### src/rtl/uart_pkg.sv
// Shared types and helpers for the UART transmit path.
package uart_pkg;

  localparam int MAX_DATA_BITS = 9;

  typedef enum logic [2:0] {
    IDLE,
    SYNC,
    START,
    DATA,
    PARITY,
    STOP
  } tx_state_t;

  // Even parity is the XOR of the data bits; odd parity inverts it.
  // Unused upper bits must be zero so they do not disturb the XOR.
  function automatic logic calc_parity(input logic [MAX_DATA_BITS-1:0] data,
                                       input logic                     odd);
    return (^data) ^ odd;
  endfunction

endpackage

### src/rtl/uart_tx_serializer.sv
// UART transmitter: frames bytes as start, LSB-first data, optional parity, stop,
// advancing one bit per baud_tick. Handshake: a byte moves when tx_valid && tx_ready.
module uart_tx_serializer
  import uart_pkg::*;
#(
  parameter int DATA_BITS  = 8,
  parameter int PARITY_EN  = 0,
  parameter int PARITY_ODD = 0,
  parameter int STOP_BITS  = 1
) (
  input  logic                 clk,
  input  logic                 reset,
  input  logic                 baud_tick,
  input  logic                 tx_valid,
  input  logic [DATA_BITS-1:0] tx_data,
  output logic                 tx_ready,
  output logic                 tx,
  output logic                 busy
);

  localparam int                CNT_W     = $clog2(DATA_BITS);
  localparam logic [CNT_W-1:0]  LAST_BIT  = CNT_W'(DATA_BITS - 1);
  localparam logic              STOP_LAST = 1'(STOP_BITS - 1);
  localparam logic              ODD_SEL   = (PARITY_ODD != 0);

  tx_state_t              state_q, state_d;
  logic                   tx_q, tx_d;
  logic [DATA_BITS-1:0]   shreg_q, shreg_d;
  logic [CNT_W-1:0]       bit_cnt_q, bit_cnt_d;
  logic                   stop_cnt_q, stop_cnt_d;
  logic                   parity_q, parity_d;
  logic [MAX_DATA_BITS-1:0] data_ext;

  assign data_ext = MAX_DATA_BITS'(tx_data);

  always_comb begin
    state_d    = state_q;
    tx_d       = tx_q;
    shreg_d    = shreg_q;
    bit_cnt_d  = bit_cnt_q;
    stop_cnt_d = stop_cnt_q;
    parity_d   = parity_q;
    case (state_q)
      IDLE: begin
        tx_d = 1'b1;
        if (tx_valid) begin
          shreg_d  = tx_data;
          parity_d = calc_parity(data_ext, ODD_SEL);
          state_d  = SYNC;
        end
      end
      // The accept cycle's tick is never seen here, so the start bit spans a full period.
      SYNC: begin
        if (baud_tick) begin
          tx_d    = 1'b0;
          state_d = START;
        end
      end
      START: begin
        if (baud_tick) begin
          tx_d      = shreg_q[0];
          bit_cnt_d = '0;
          state_d   = DATA;
        end
      end
      DATA: begin
        if (baud_tick) begin
          if (bit_cnt_q == LAST_BIT) begin
            if (PARITY_EN != 0) begin
              tx_d    = parity_q;
              state_d = PARITY;
            end else begin
              tx_d       = 1'b1;
              stop_cnt_d = 1'b0;
              state_d    = STOP;
            end
          end else begin
            shreg_d   = shreg_q >> 1;
            bit_cnt_d = bit_cnt_q + 1'b1;
            tx_d      = shreg_q[1];
          end
        end
      end
      PARITY: begin
        if (baud_tick) begin
          tx_d       = 1'b1;
          stop_cnt_d = 1'b0;
          state_d    = STOP;
        end
      end
      STOP: begin
        if (baud_tick) begin
          tx_d = 1'b1;
          if (stop_cnt_q == STOP_LAST) begin
            state_d = IDLE;
          end else begin
            stop_cnt_d = 1'b1;
          end
        end
      end
      default: begin
        tx_d    = 1'b1;
        state_d = IDLE;
      end
    endcase
  end

  always_ff @(posedge clk) begin
    if (!reset) begin
      state_q    <= IDLE;
      tx_q       <= 1'b1;
      shreg_q    <= '0;
      bit_cnt_q  <= '0;
      stop_cnt_q <= 1'b0;
      parity_q   <= 1'b0;
    end else begin
      state_q    <= state_d;
      tx_q       <= tx_d;
      shreg_q    <= shreg_d;
      bit_cnt_q  <= bit_cnt_d;
      stop_cnt_q <= stop_cnt_d;
      parity_q   <= parity_d;
    end
  end

  assign tx_ready = (state_q == IDLE);
  assign busy     = (state_q != IDLE);
  assign tx       = tx_q;

endmodule
### config.mk
export PLATFORM = asap7
export DESIGN_NAME = uart_tx_serializer
export DESIGN_NICKNAME = d
export VERILOG_FILES = /design/src/rtl/uart_pkg.sv /design/src/rtl/uart_tx_serializer.sv
export SDC_FILE = /design/constraint.sdc
export NUM_CORES = 1
export LEC_CHECK = 0
export BUFFER_PORTS_ARGS = -buffer_cell BUFx2_ASAP7_75t_R
export CORE_ASPECT_RATIO = 1.5
export CORE_UTILIZATION = 25
export CORNER = WC
export DETAILED_ROUTE_END_ITERATION = 7
export PLACE_DENSITY = 0.44
export SYNTH_ARGS = -nofsm -noshare
export SYNTH_HDL_FRONTEND = slang
export SYNTH_SLANG_ARGS = --single-unit
### constraint.sdc
# times in ps, capacitances in fF
create_clock -name clk -period 500 [get_ports clk]
set_input_delay 150 -clock clk [delete_from_list [all_inputs] [get_ports clk]]
set_output_delay 150 -clock clk [all_outputs]
set_load 0.5 [all_outputs]
== Word-level counts from Yosys, hierarchy flattened ==
Index checks and enable logic that the tools add are counted.

* Input port bits: 12
* Memory bits (writable): 0
* Word-level logic and storage cells: 61
* ROM bits: 0
* Bits in latches: 0
* Memories kept: 0
* Output and inout port bits: 3
* Register bits: 16

* Reductions and logical operators: 11
* Add/subtract/negate cells: 1
* $lt $le $gt $ge: 0
* Shifts and indexed selects: 0
* Multiply operators: 0
* Bitwise operators: 0
* Eq/ne operators: 16
* Muxes and demuxes: 28
* Divide/modulo/power cells: 0

{| class="wikitable"
|+ Operators by type and width
! kind !! number
|-
| two-way mux 3 bit || 11
|-
| two-way mux 8 bit || 3
|-
| inequality test 2 bit, second input constant || 9
|-
| one-hot mux 3 bit (6 select lines) || 1
|-
| one-hot mux 8 bit (2 select lines) || 1
|-
| AND reduction 4 bit || 3
|-
| equality test 3 bit, second input constant || 3
|-
| two-way mux 1 bit || 9
|-
| AND reduction 8 bit || 1
|-
| equality test 3 x 2 -> 1 bit, second input constant || 2
|-
| one-hot mux 3 bit (2 select lines) || 1
|-
| nonzero test 3 bit || 2
|-
| AND reduction 5 bit || 1
|-
| one-hot mux 1 bit (4 select lines) || 1
|-
| nonzero test 2 bit || 2
|-
| adder 3 x 1 -> 3 bit, second input constant || 1
|-
| equality test 3 x 1 -> 1 bit, second input constant || 1
|-
| logical NOT 3 bit || 1
|-
| one-hot mux 1 bit (3 select lines) || 1
|-
| inequality test 2 x 1 -> 1 bit, second input constant || 1
|-
| OR reduction 2 bit || 1
|}

== Longest topological paths before layout ==
Gate-level depths: netlist of run 1.

* Word-level depth: 4
* Gate-level depth with buffers: 6
* Mapped depth without buffers: 5

== Worst setup path after synthesis of run 1 ==
No wires, ideal clock.

* Path kind: reg2out
* From: register state_q[2]
* To: output tx_ready
* Setup slack: 146.8 ps
* Path buffers: 1
* Cell stages (with the launch flop): 3
* Required time: 350.0 ps
* Arrival: 203.2 ps
* Cells stage by stage: DFFHQNx1 AND3x4 BUFx3

* Longest elaborated chain between the ends: 1

{| class="wikitable"
|+ RTL lines
! element !! line !! RTL
|-
| from (decl) || uart_tx_serializer.sv:26 || <nowiki>tx_state_t state_q, state_d;</nowiki>
|-
| from (signal assigned) || uart_tx_serializer.sv:117 || <nowiki>state_q <= state_d;</nowiki>
|-
| logical NOT 3 bit || -- ||
|-
| to (decl) || uart_tx_serializer.sv:16 || <nowiki>output logic tx_ready,</nowiki>
|}

No other way between the ends.

== Final worst setup path of run 1 ==
* From: register state_q[2]
* To: output busy

* Longest elaborated chain between the ends: 1

{| class="wikitable"
|+ RTL lines
! element !! line !! RTL
|-
| nonzero test 3 bit || uart_tx_serializer.sv:127 || <nowiki>assign busy = (state_q != IDLE);</nowiki>
|-
| to (decl) || uart_tx_serializer.sv:18 || <nowiki>output logic busy</nowiki>
|}

No other way between the ends.

==> results.toml, run 1 <==
[global_routing]
grt_pass1_vias = 1023
grt_use_total_pct = 4.09
grt_overflow_total = 0
m3_usage_pct = 8.91
grt-busiest-layer = "M3"
grt_use_m2_pct = 8.00
grt_max_degree = 14
grt_use_m4_pct = 1.03
grt_pass1_wl_um = 467

[sta]
finalHoldViolCount = 0
slew_violations = 0
clock.fmax_mhz = 2210
fin_skew_ps = 4.29
worst_slew_pin_slew_ps = 147
timing.final.crit_share_pct = 90.5
finalSetupViolations = 0
finalSetupTns_ps = 0
finalCriticalPeriod_ps = 453
rsz0062_at_grt = "false"
relSlewSlack_pct = 54.0

[yosys]
synthXorXnorAreaFrac_pct = 0
synthCells = 121
synth_comb_area_leader = "compound AO/OA/AOI/OAI gates"
synth.avg_cell_area_um2 = 0.120
syn_area_um2 = 14.5
async_reset_ff_share_pct = 0
syn_nets = 133
yosysSeqAreaShare_pct = 30.2
synth-compound-area-share_pct = 33.8
synth_seq_cells = 15
synth.distinct_cells = 22
synth-simple-area-share_pct = 16.2
synthAdderAreaFrac_pct = 0
synth_common_cells = "24 x INVx1, 15 x DFFHQNx1, 12 x OA211x2, 10 x AO221x1, 8 x OAI21x1"
yosysWarnings = 1
synth_flop_cell = "DFFHQNx1"
synth_top_area_cell = "DFFHQNx1"
yosysMostFrequentCell = "INVx1"
synth_top_area_share_pct = 30.2
synth_area_leaders = "DFFHQNx1 30%, AO221x1 10%, OA211x2 9.7%"

[die]
ios = 15
core_region_area_um2 = 56.5
rows = 34
die_w_um = 8.22
die_area_um2 = 93.0
die_h_um = 11.3
initial_utilization_pct = 25.6

[setup_path]
worstSetupEndpointType = "output port"
path_max_fanout = 13
worstPathArrival_ps = 303
critPathKind = "register to output port"
start_kind = "register"
cp.required_ps = 350

[pwr]
power_frac_clock_pct = 20.8
p_comb_share_pct = 31.5
switching_share_pct = 31.1
vdd.ir_drop.worst_uv = 770
switchingPower_uw = 22.9
seqPwrFrac_pct = 47.7
leakage_nw = 159
power_density_nw_per_um2 = 4560
internal_power_uw = 50.7

[layout]
antenna_cells = 0
nets = 137
instances_no_fill = 192
drive_gt1_share_pct = 29.8
final_area_um2 = 16.2
syn_to_final_growth_pct = 11.8

[clocking]
numCtsBuffers = 3
cts.reportedPaths.clkPinSlew_ps = 43
clk_latency_ps = 64
cts_hold_buf = 0
cts_root_buffer = "BUFx2"
htree_levels = 1
cts_setup_buffers = 0
cts_tree = "done"
clock_path_buffers = 2
cts.sinks = 15
post_cts_resized = 0

[detailed_routing]
drtAntennaViolNets = 0
via_per_inst = 5.28
finalWirelength_um = 284
dr.pass1.iters = 3
drtIter0Drc = 39
vias = 1013
drc = 0
post_drt_wl_per_cell_um = 1.48

[outcome]
status = "finished, final reports clean"

[place]
port_buffers = 14
dp_hpwl_um = 223
dpl.cell_count = 188
gp_congestion = 0.487
placed_area_um2 = 15.9

[min_path]
hold_class = "register to register"

[flow_run]
cap_violations = 0
## metal layers
layer	vias up	part of all wire (%)	wire length, um
M1	425	-	-
M2	545	38	107
M3	31	53	150
M4	12	4.6	13
M5	0	4.9	14
M6	0	0	0
M7	-	0	0
## sequential cells by signal (all words and copies together), names as in the netlist
register and flops:
shreg_q 8, bit_cnt_q 3, state_q 3, tx 1
## per-stage QoR
step,hold slack [ps],utilization [%],power (mW),setup slack (ps)
finish,106,28.7,0.0738,47.4
global route,113,28.7,0.0769,33.5
CTS,107,28.7,0.0744,44.5
detailed placement,107,28.1,0.0598,96.7
global placement,106,28.1,0.0599,95.4
floorplan,99.7,-,0.0597,147
## worst paths after layout
kind	start	to	slack (ps)	cells after the start
max	state_q[2]$_SDFFE_PN0P_	busy	47	3
min	tx$_SDFFE_PN1P_	tx$_SDFFE_PN1P_	106	2
max reg2reg	state_q[0]$_SDFFE_PN0P_	shreg_q[0]$_SDFFE_PN0P_	108	4
min reg2reg	tx$_SDFFE_PN1P_	tx$_SDFFE_PN1P_	106	2
## worst max-delay path, cell delays in order (launching register included)
cell and delay (ps):
DFFHQNx1 122, AND3x4 73, INVx4 14, BUFx2 28
## area by class of cell
class / count / area [um^2]
Fill cell: 294 / 40.3
Multi-Input combinational cell: 64 / 7.25
Sequential cell: 15 / 4.37
Tap cell: 68 / 1.98
Timing Repair Buffer: 16 / 1.17
Inverter: 25 / 1.14
Clock buffer: 4 / 0.292
## cells in the final DEF, fill, tap and decap left out
cell type / netlist / layout
AND3x1: 3 / 3
AO221x1: 10 / 10
DFFHQNx1: 15 / 15
OR4x1: 7 / 7
AND2x2: 1 / 1
INVx1: 24 / 24
OR3x1: 3 / 3
NAND2x1: 5 / 5
AOI21x1: 2 / 2
BUFx2: 7 / 20
AO21x1: 4 / 4
AOI22x1: 1 / 1
OAI21x1: 8 / 8
AND3x4: 1 / 1
INVx4: 1 / 1
OA211x2: 12 / 12
OA21x2: 2 / 2
AOI211x1: 1 / 1
NOR2x1: 2 / 2
AND4x1: 2 / 2
## cells by family (layout without fill, tap and decap cells)
kind of cell,count (synthesis),count (layout)
compound gates,40,40
buf+inv,42,45
simple gates,24,24
flops,15,15
## power groups by stage
stage / combinational (mW) / sequential (mW) / clock [mW]
CTS: 0.0235 / 0.0352 / 0.0156
global route: 0.0248 / 0.0354 / 0.0167
detailed placement: 0.0234 / 0.0364 / 0
global placement: 0.0235 / 0.0364 / 0
floorplan: 0.0241 / 0.0357 / 0
finish: 0.0233 / 0.0352 / 0.0154
(Power assumes the default switching activity.)
==> inputs of run 2 (changes only) <==
Settings changed: CORE_UTILIZATION 25 to 46, PLACE_DENSITY 0.44 to 0.69.
==> results.toml, run 2 (synthesized netlist as in run 1, its figures left out) <==
[die]
core_region_area_um2 = 30.6
die_h_um = 8.87
die_area_um2 = 58.4
die_w_um = 6.58
initial_utilization_pct = 47.3
rows = 25
ios = 15

[detailed_routing]
dr.pass1.iters = 4
dr_wl_m4_um = 18
finalWirelength_um = 255
routed-wl-m3_um = 129
drtAntennaViolNets = 0
drtIter0Drc = 71
drc = 0
wl_m2_um = 93
via_per_inst = 6.05
post_drt_wl_per_cell_um = 1.47
vias = 1052

[layout]
largest_reg_flops = 8
final_common_cell = "INVx1"
instances_no_fill = 174
multiInputGateArea_um2 = 7.25
nFillCells = 183
nets = 137
drive_gt1_share_pct = 29.8
antenna_cells = 0
largest_registers = "shreg_q (8), bit_cnt_q (3), state_q (3)"
final_area_um2 = 15.7
syn_to_final_growth_pct = 8.15
top_register = "shreg_q"
final_cell_mix = "24 x INVx1, 20 x BUFx2, 15 x DFFHQNx1"
seq_area_um2 = 4.37

[clocking]
cts_setup_buffers = 0
htree_levels = 1
post_cts_resized = 0
clk_latency_ps = 65
cts_hold_buf = 0
cts_tree = "done"
cts.reportedPaths.clkPinSlew_ps = 44
cts_root_buffer = "BUFx2"
cts.sinks = 15
clock_path_buffers = 2
numCtsBuffers = 3

[sta]
slew_violations = 0
relSlewSlack_pct = 53.3
finalCriticalPeriod_ps = 456
finalSetupTns_ps = 0
timing.final.crit_share_pct = 91.2
finalHoldViolCount = 0
hold-worst-slack_ps = 107
fin_skew_ps = 5.41
rsz0062_at_grt = "false"
worst_slew_pin_slew_ps = 150
finalSetupViolations = 0
clock.fmax_mhz = 2190
worst_slack_ps = 44.1

[setup_path]
start_kind = "register"
reg2reg_slack_ps = 99
reg2regPathDepth = 4
critPathKind = "register to output port"
r2r_start = "state_q[1]$_SDFFE_PN0P_"
cp_top_family = "flip-flops"
slowest_delay_ps = 123
cp.required_ps = 350
r2r-end = "shreg_q[6]$_SDFFE_PN0P_"
path_buf_inv = 2
worstPathArrival_ps = 306
worstSetupEndpointType = "output port"
cp-startpoint = "state_q[1]$_SDFFE_PN0P_"
critical_path_depth = 3
worst_path_max_delay_cell = "DFFHQNx1"
path_max_fanout = 13
path_cells = "AND3x4, INVx4, BUFx2"

[global_routing]
grt_overflow_total = 0
grt_max_degree = 14
grt_pass1_vias = 982
grt_use_total_pct = 5.91
grt_pass1_wl_um = 428

[pwr]
power_density_nw_per_um2 = 4700
switching_share_pct = 30.9
internal_power_uw = 50.7
seqPwrFrac_pct = 47.9
leakage_nw = 159
power_frac_clock_pct = 20.9
switchingPower_uw = 22.7
vdd.ir_drop.worst_uv = 1340
p_comb_share_pct = 31.1

[min_path]
whs_path_depth = 2
min_from = "tx$_SDFFE_PN1P_"
hold_class = "register to register"
min_to = "tx$_SDFFE_PN1P_"

[place]
dp_hpwl_um = 190
gp_congestion = 0.489
dpl.cell_count = 170
placed_area_um2 = 15.4
port_buffers = 14
pre_cts_ws_ps = 97.0

[flow_run]
cap_violations = 0

[outcome]
status = "finished, final reports clean"
## run 2: cell counts in the layout (fill, tap and decap cells not counted)
Identical to the previous run, type by type.
## run 2: layout make-up
type,count,area share [%]
Timing Repair Buffer,16,7.44
Clock buffer,4,1.86
Inverter,25,7.26
Tap cell,50,9.30
Multi-Input combinational cell,64,46.2
Sequential cell,15,27.9
## run 2: worst max-delay path by stage
stage | endpoint | slack, ps
final | busy | 44
after global routing | busy | 31
after floorplan | tx_ready | 147
after global placement | shreg_q[4]$_SDFFE_PN0P_ | 97
after CTS | busy | 43
after detailed placement | shreg_q[2]$_SDFFE_PN0P_ | 97
## run 2: metal layers
layer / vias to the layer above / global-route usage [%] / part of all wire [%]
M7: - / 0 / 0
M6: 0 / 0 / 0
M5: 0 / 3.05 / 4.7
M4: 13 / 1.98 / 7.1
M3: 51 / 11.2 / 51
M2: 563 / 12.6 / 36
M1: 425 / - / -
## run 2: power by group through the flow
| stage | logic [mW] | registers, mW | clock network [mW] |
|---|---|---|---|
| 2_1_floorplan | 0.0241 | 0.0357 | 0 |
| 3_3_place_gp | 0.0228 | 0.0364 | 0 |
| 3_5_place_dp | 0.0228 | 0.0365 | 0 |
| 4_1_cts | 0.0230 | 0.0353 | 0.0155 |
| 5_1_grt | 0.0242 | 0.0355 | 0.0165 |
| 6_report | 0.0229 | 0.0353 | 0.0154 |
## run 2: worst register-to-register path, delay by kind of cell, from the launching register on
kind,cells,stage delay (ps)
DFF,1,122
AOI/OAI and AO/OA,2,121
and+or+nand+nor,1,100
buffers and inverters,1,56
## run 2: metrics by stage
| step | utilization, % | power [mW] |
|---|---|---|
| 2_1_floorplan | - | 0.0597 |
| 3_3_place_gp | 50.2 | 0.0592 |
| 3_5_place_dp | 50.2 | 0.0593 |
| 4_1_cts | 51.2 | 0.0738 |
| 5_1_grt | 51.2 | 0.0762 |
| 6_report | 51.2 | 0.0736 |
==> inputs of run 3 (changes only) <==
Settings changed: CORE_ASPECT_RATIO 1.5 to not set, CORE_UTILIZATION 46 to 61, PLACE_DENSITY 0.69 to 0.86.
==> results.toml, run 3 (synthesized netlist as in run 1, its figures left out) <==
[min_path]
hold_class = "register to register"

[layout]
syn_to_final_growth_pct = 4.93
largest_reg_flops = 8
final_cell_mix = "24 x INVx1, 20 x BUFx2, 15 x DFFHQNx1"
nets = 137
instances_no_fill = 158
final_area_um2 = 15.2
top_register = "shreg_q"
antenna_cells = 0
largest_registers = "shreg_q (8), bit_cnt_q (3), state_q (3)"
drive_gt1_share_pct = 29.8
final_common_cell = "INVx1"

[setup_path]
cp.required_ps = 350
start_kind = "register"
path_max_fanout = 13
slowest_delay_ps = 123
path_buf_inv = 2
worstPathArrival_ps = 306
worst_path_max_delay_cell = "DFFHQNx1"
cp_top_family = "flip-flops"
critPathKind = "register to output port"
path_cells = "AND3x4, INVx4, BUFx2"
worstSetupEndpointType = "output port"

[global_routing]
grt_use_total_pct = 6.99
grt_use_m4_pct = 3.26
grt_use_m2_pct = 14.9
grt_pass1_wl_um = 441
grt_pass1_vias = 1040
grt_overflow_total = 0
grt-busiest-layer = "M2"
grt_max_degree = 14
m3_usage_pct = 13.2

[detailed_routing]
vias = 1072
finalWirelength_um = 257
drtIter0Drc = 70
drc = 0
via_per_inst = 6.78
dr.pass1.iters = 4
post_drt_wl_per_cell_um = 1.63
drtAntennaViolNets = 0

[clocking]
cts.sinks = 15
cts_tree = "done"
cts.reportedPaths.clkPinSlew_ps = 41
cts_hold_buf = 0
clk_latency_ps = 64
post_cts_resized = 0
cts_root_buffer = "BUFx2"
clock_path_buffers = 2
htree_levels = 1
cts_setup_buffers = 0
numCtsBuffers = 3

[place]
gp_congestion = 0.481
dp_hpwl_um = 184
port_buffers = 14
dpl.cell_count = 154
placed_area_um2 = 14.9

[pwr]
internal_power_uw = 50.7
power_frac_clock_pct = 20.5
vdd.ir_drop.worst_uv = 1910
seqPwrFrac_pct = 47.1
power_density_nw_per_um2 = 4830
p_comb_share_pct = 32.4
leakage_nw = 159
switching_share_pct = 30.7
switchingPower_uw = 22.6

[sta]
finalCriticalPeriod_ps = 456
finalSetupViolations = 0
relSlewSlack_pct = 54.7
timing.final.crit_share_pct = 91.2
slew_violations = 0
worst_slew_pin_slew_ps = 145
fin_skew_ps = 4.55
clock.fmax_mhz = 2190
finalSetupTns_ps = 0
hold-worst-slack_ps = 105
rsz0062_at_grt = "false"
finalHoldViolCount = 0

[die]
core_region_area_um2 = 22.1
die_w_um = 6.87
ios = 15
die_area_um2 = 47.3
rows = 17
initial_utilization_pct = 65.7
die_h_um = 6.87

[outcome]
status = "finished, final reports clean"

[flow_run]
cap_violations = 0
run 3: cell counts in the layout (fill, tap and decap cells not counted):
Identical to the previous run, type by type.
run 3: per-stage QoR:
step	util, %	power [mW]	setup slack (ps)
after floorplan	-	0.0597	147
after global placement	67.6	0.0590	101
after detailed placement	67.6	0.0594	98.9
after CTS	68.9	0.0738	43.4
after global routing	68.9	0.0763	31.1
final	68.9	0.0735	44.1
run 3: worst reg2reg max path, stage delays in order, from the launching register on:
cell,delay (ps)
DFFHQNx1,123
AND3x4,76
INVx4,15
OA211x2,59
AO221x1,51
AOI211x1,22
run 3: path summary, 6_finish.rpt:
path | cells past startpoint | end | startpoint | slack, ps
max | 3 | busy | state_q[2]$_SDFFE_PN0P_ | 44
min | 2 | tx$_SDFFE_PN1P_ | tx$_SDFFE_PN1P_ | 105
max reg2reg | 5 | state_q[0]$_SDFFE_PN0P_ | state_q[2]$_SDFFE_PN0P_ | 133
min reg2reg | 2 | tx$_SDFFE_PN1P_ | tx$_SDFFE_PN1P_ | 105
run 3: per-layer routing:
layer  share of wire, %  wire length, um  vias to the layer above
M1                    -                -                      425
M2                   33               86                      549
M3                   49              127                       85
M4                   12               31                       13
M5                  4.3               11                        0
M6                    0                0                        0
M7                    0                0                        -
run 3: final cells by class:
cell class | count | area (um^2)
inverters | 25 | 1.14
fillers | 126 | 6.85
well taps | 34 | 0.991
repair buffers | 16 | 1.17
clock buffers | 4 | 0.292
multi-input cells | 64 | 7.25
flip-flops and latches | 15 | 4.37
run 3: power groups by stage:
stage	logic, mW	registers (mW)	clock network, mW
after floorplan	0.0241	0.0357	0
after global placement	0.0233	0.0358	0
after detailed placement	0.0237	0.0357	0
after CTS	0.0237	0.0346	0.0155
after global routing	0.0250	0.0348	0.0165
final	0.0238	0.0346	0.0151
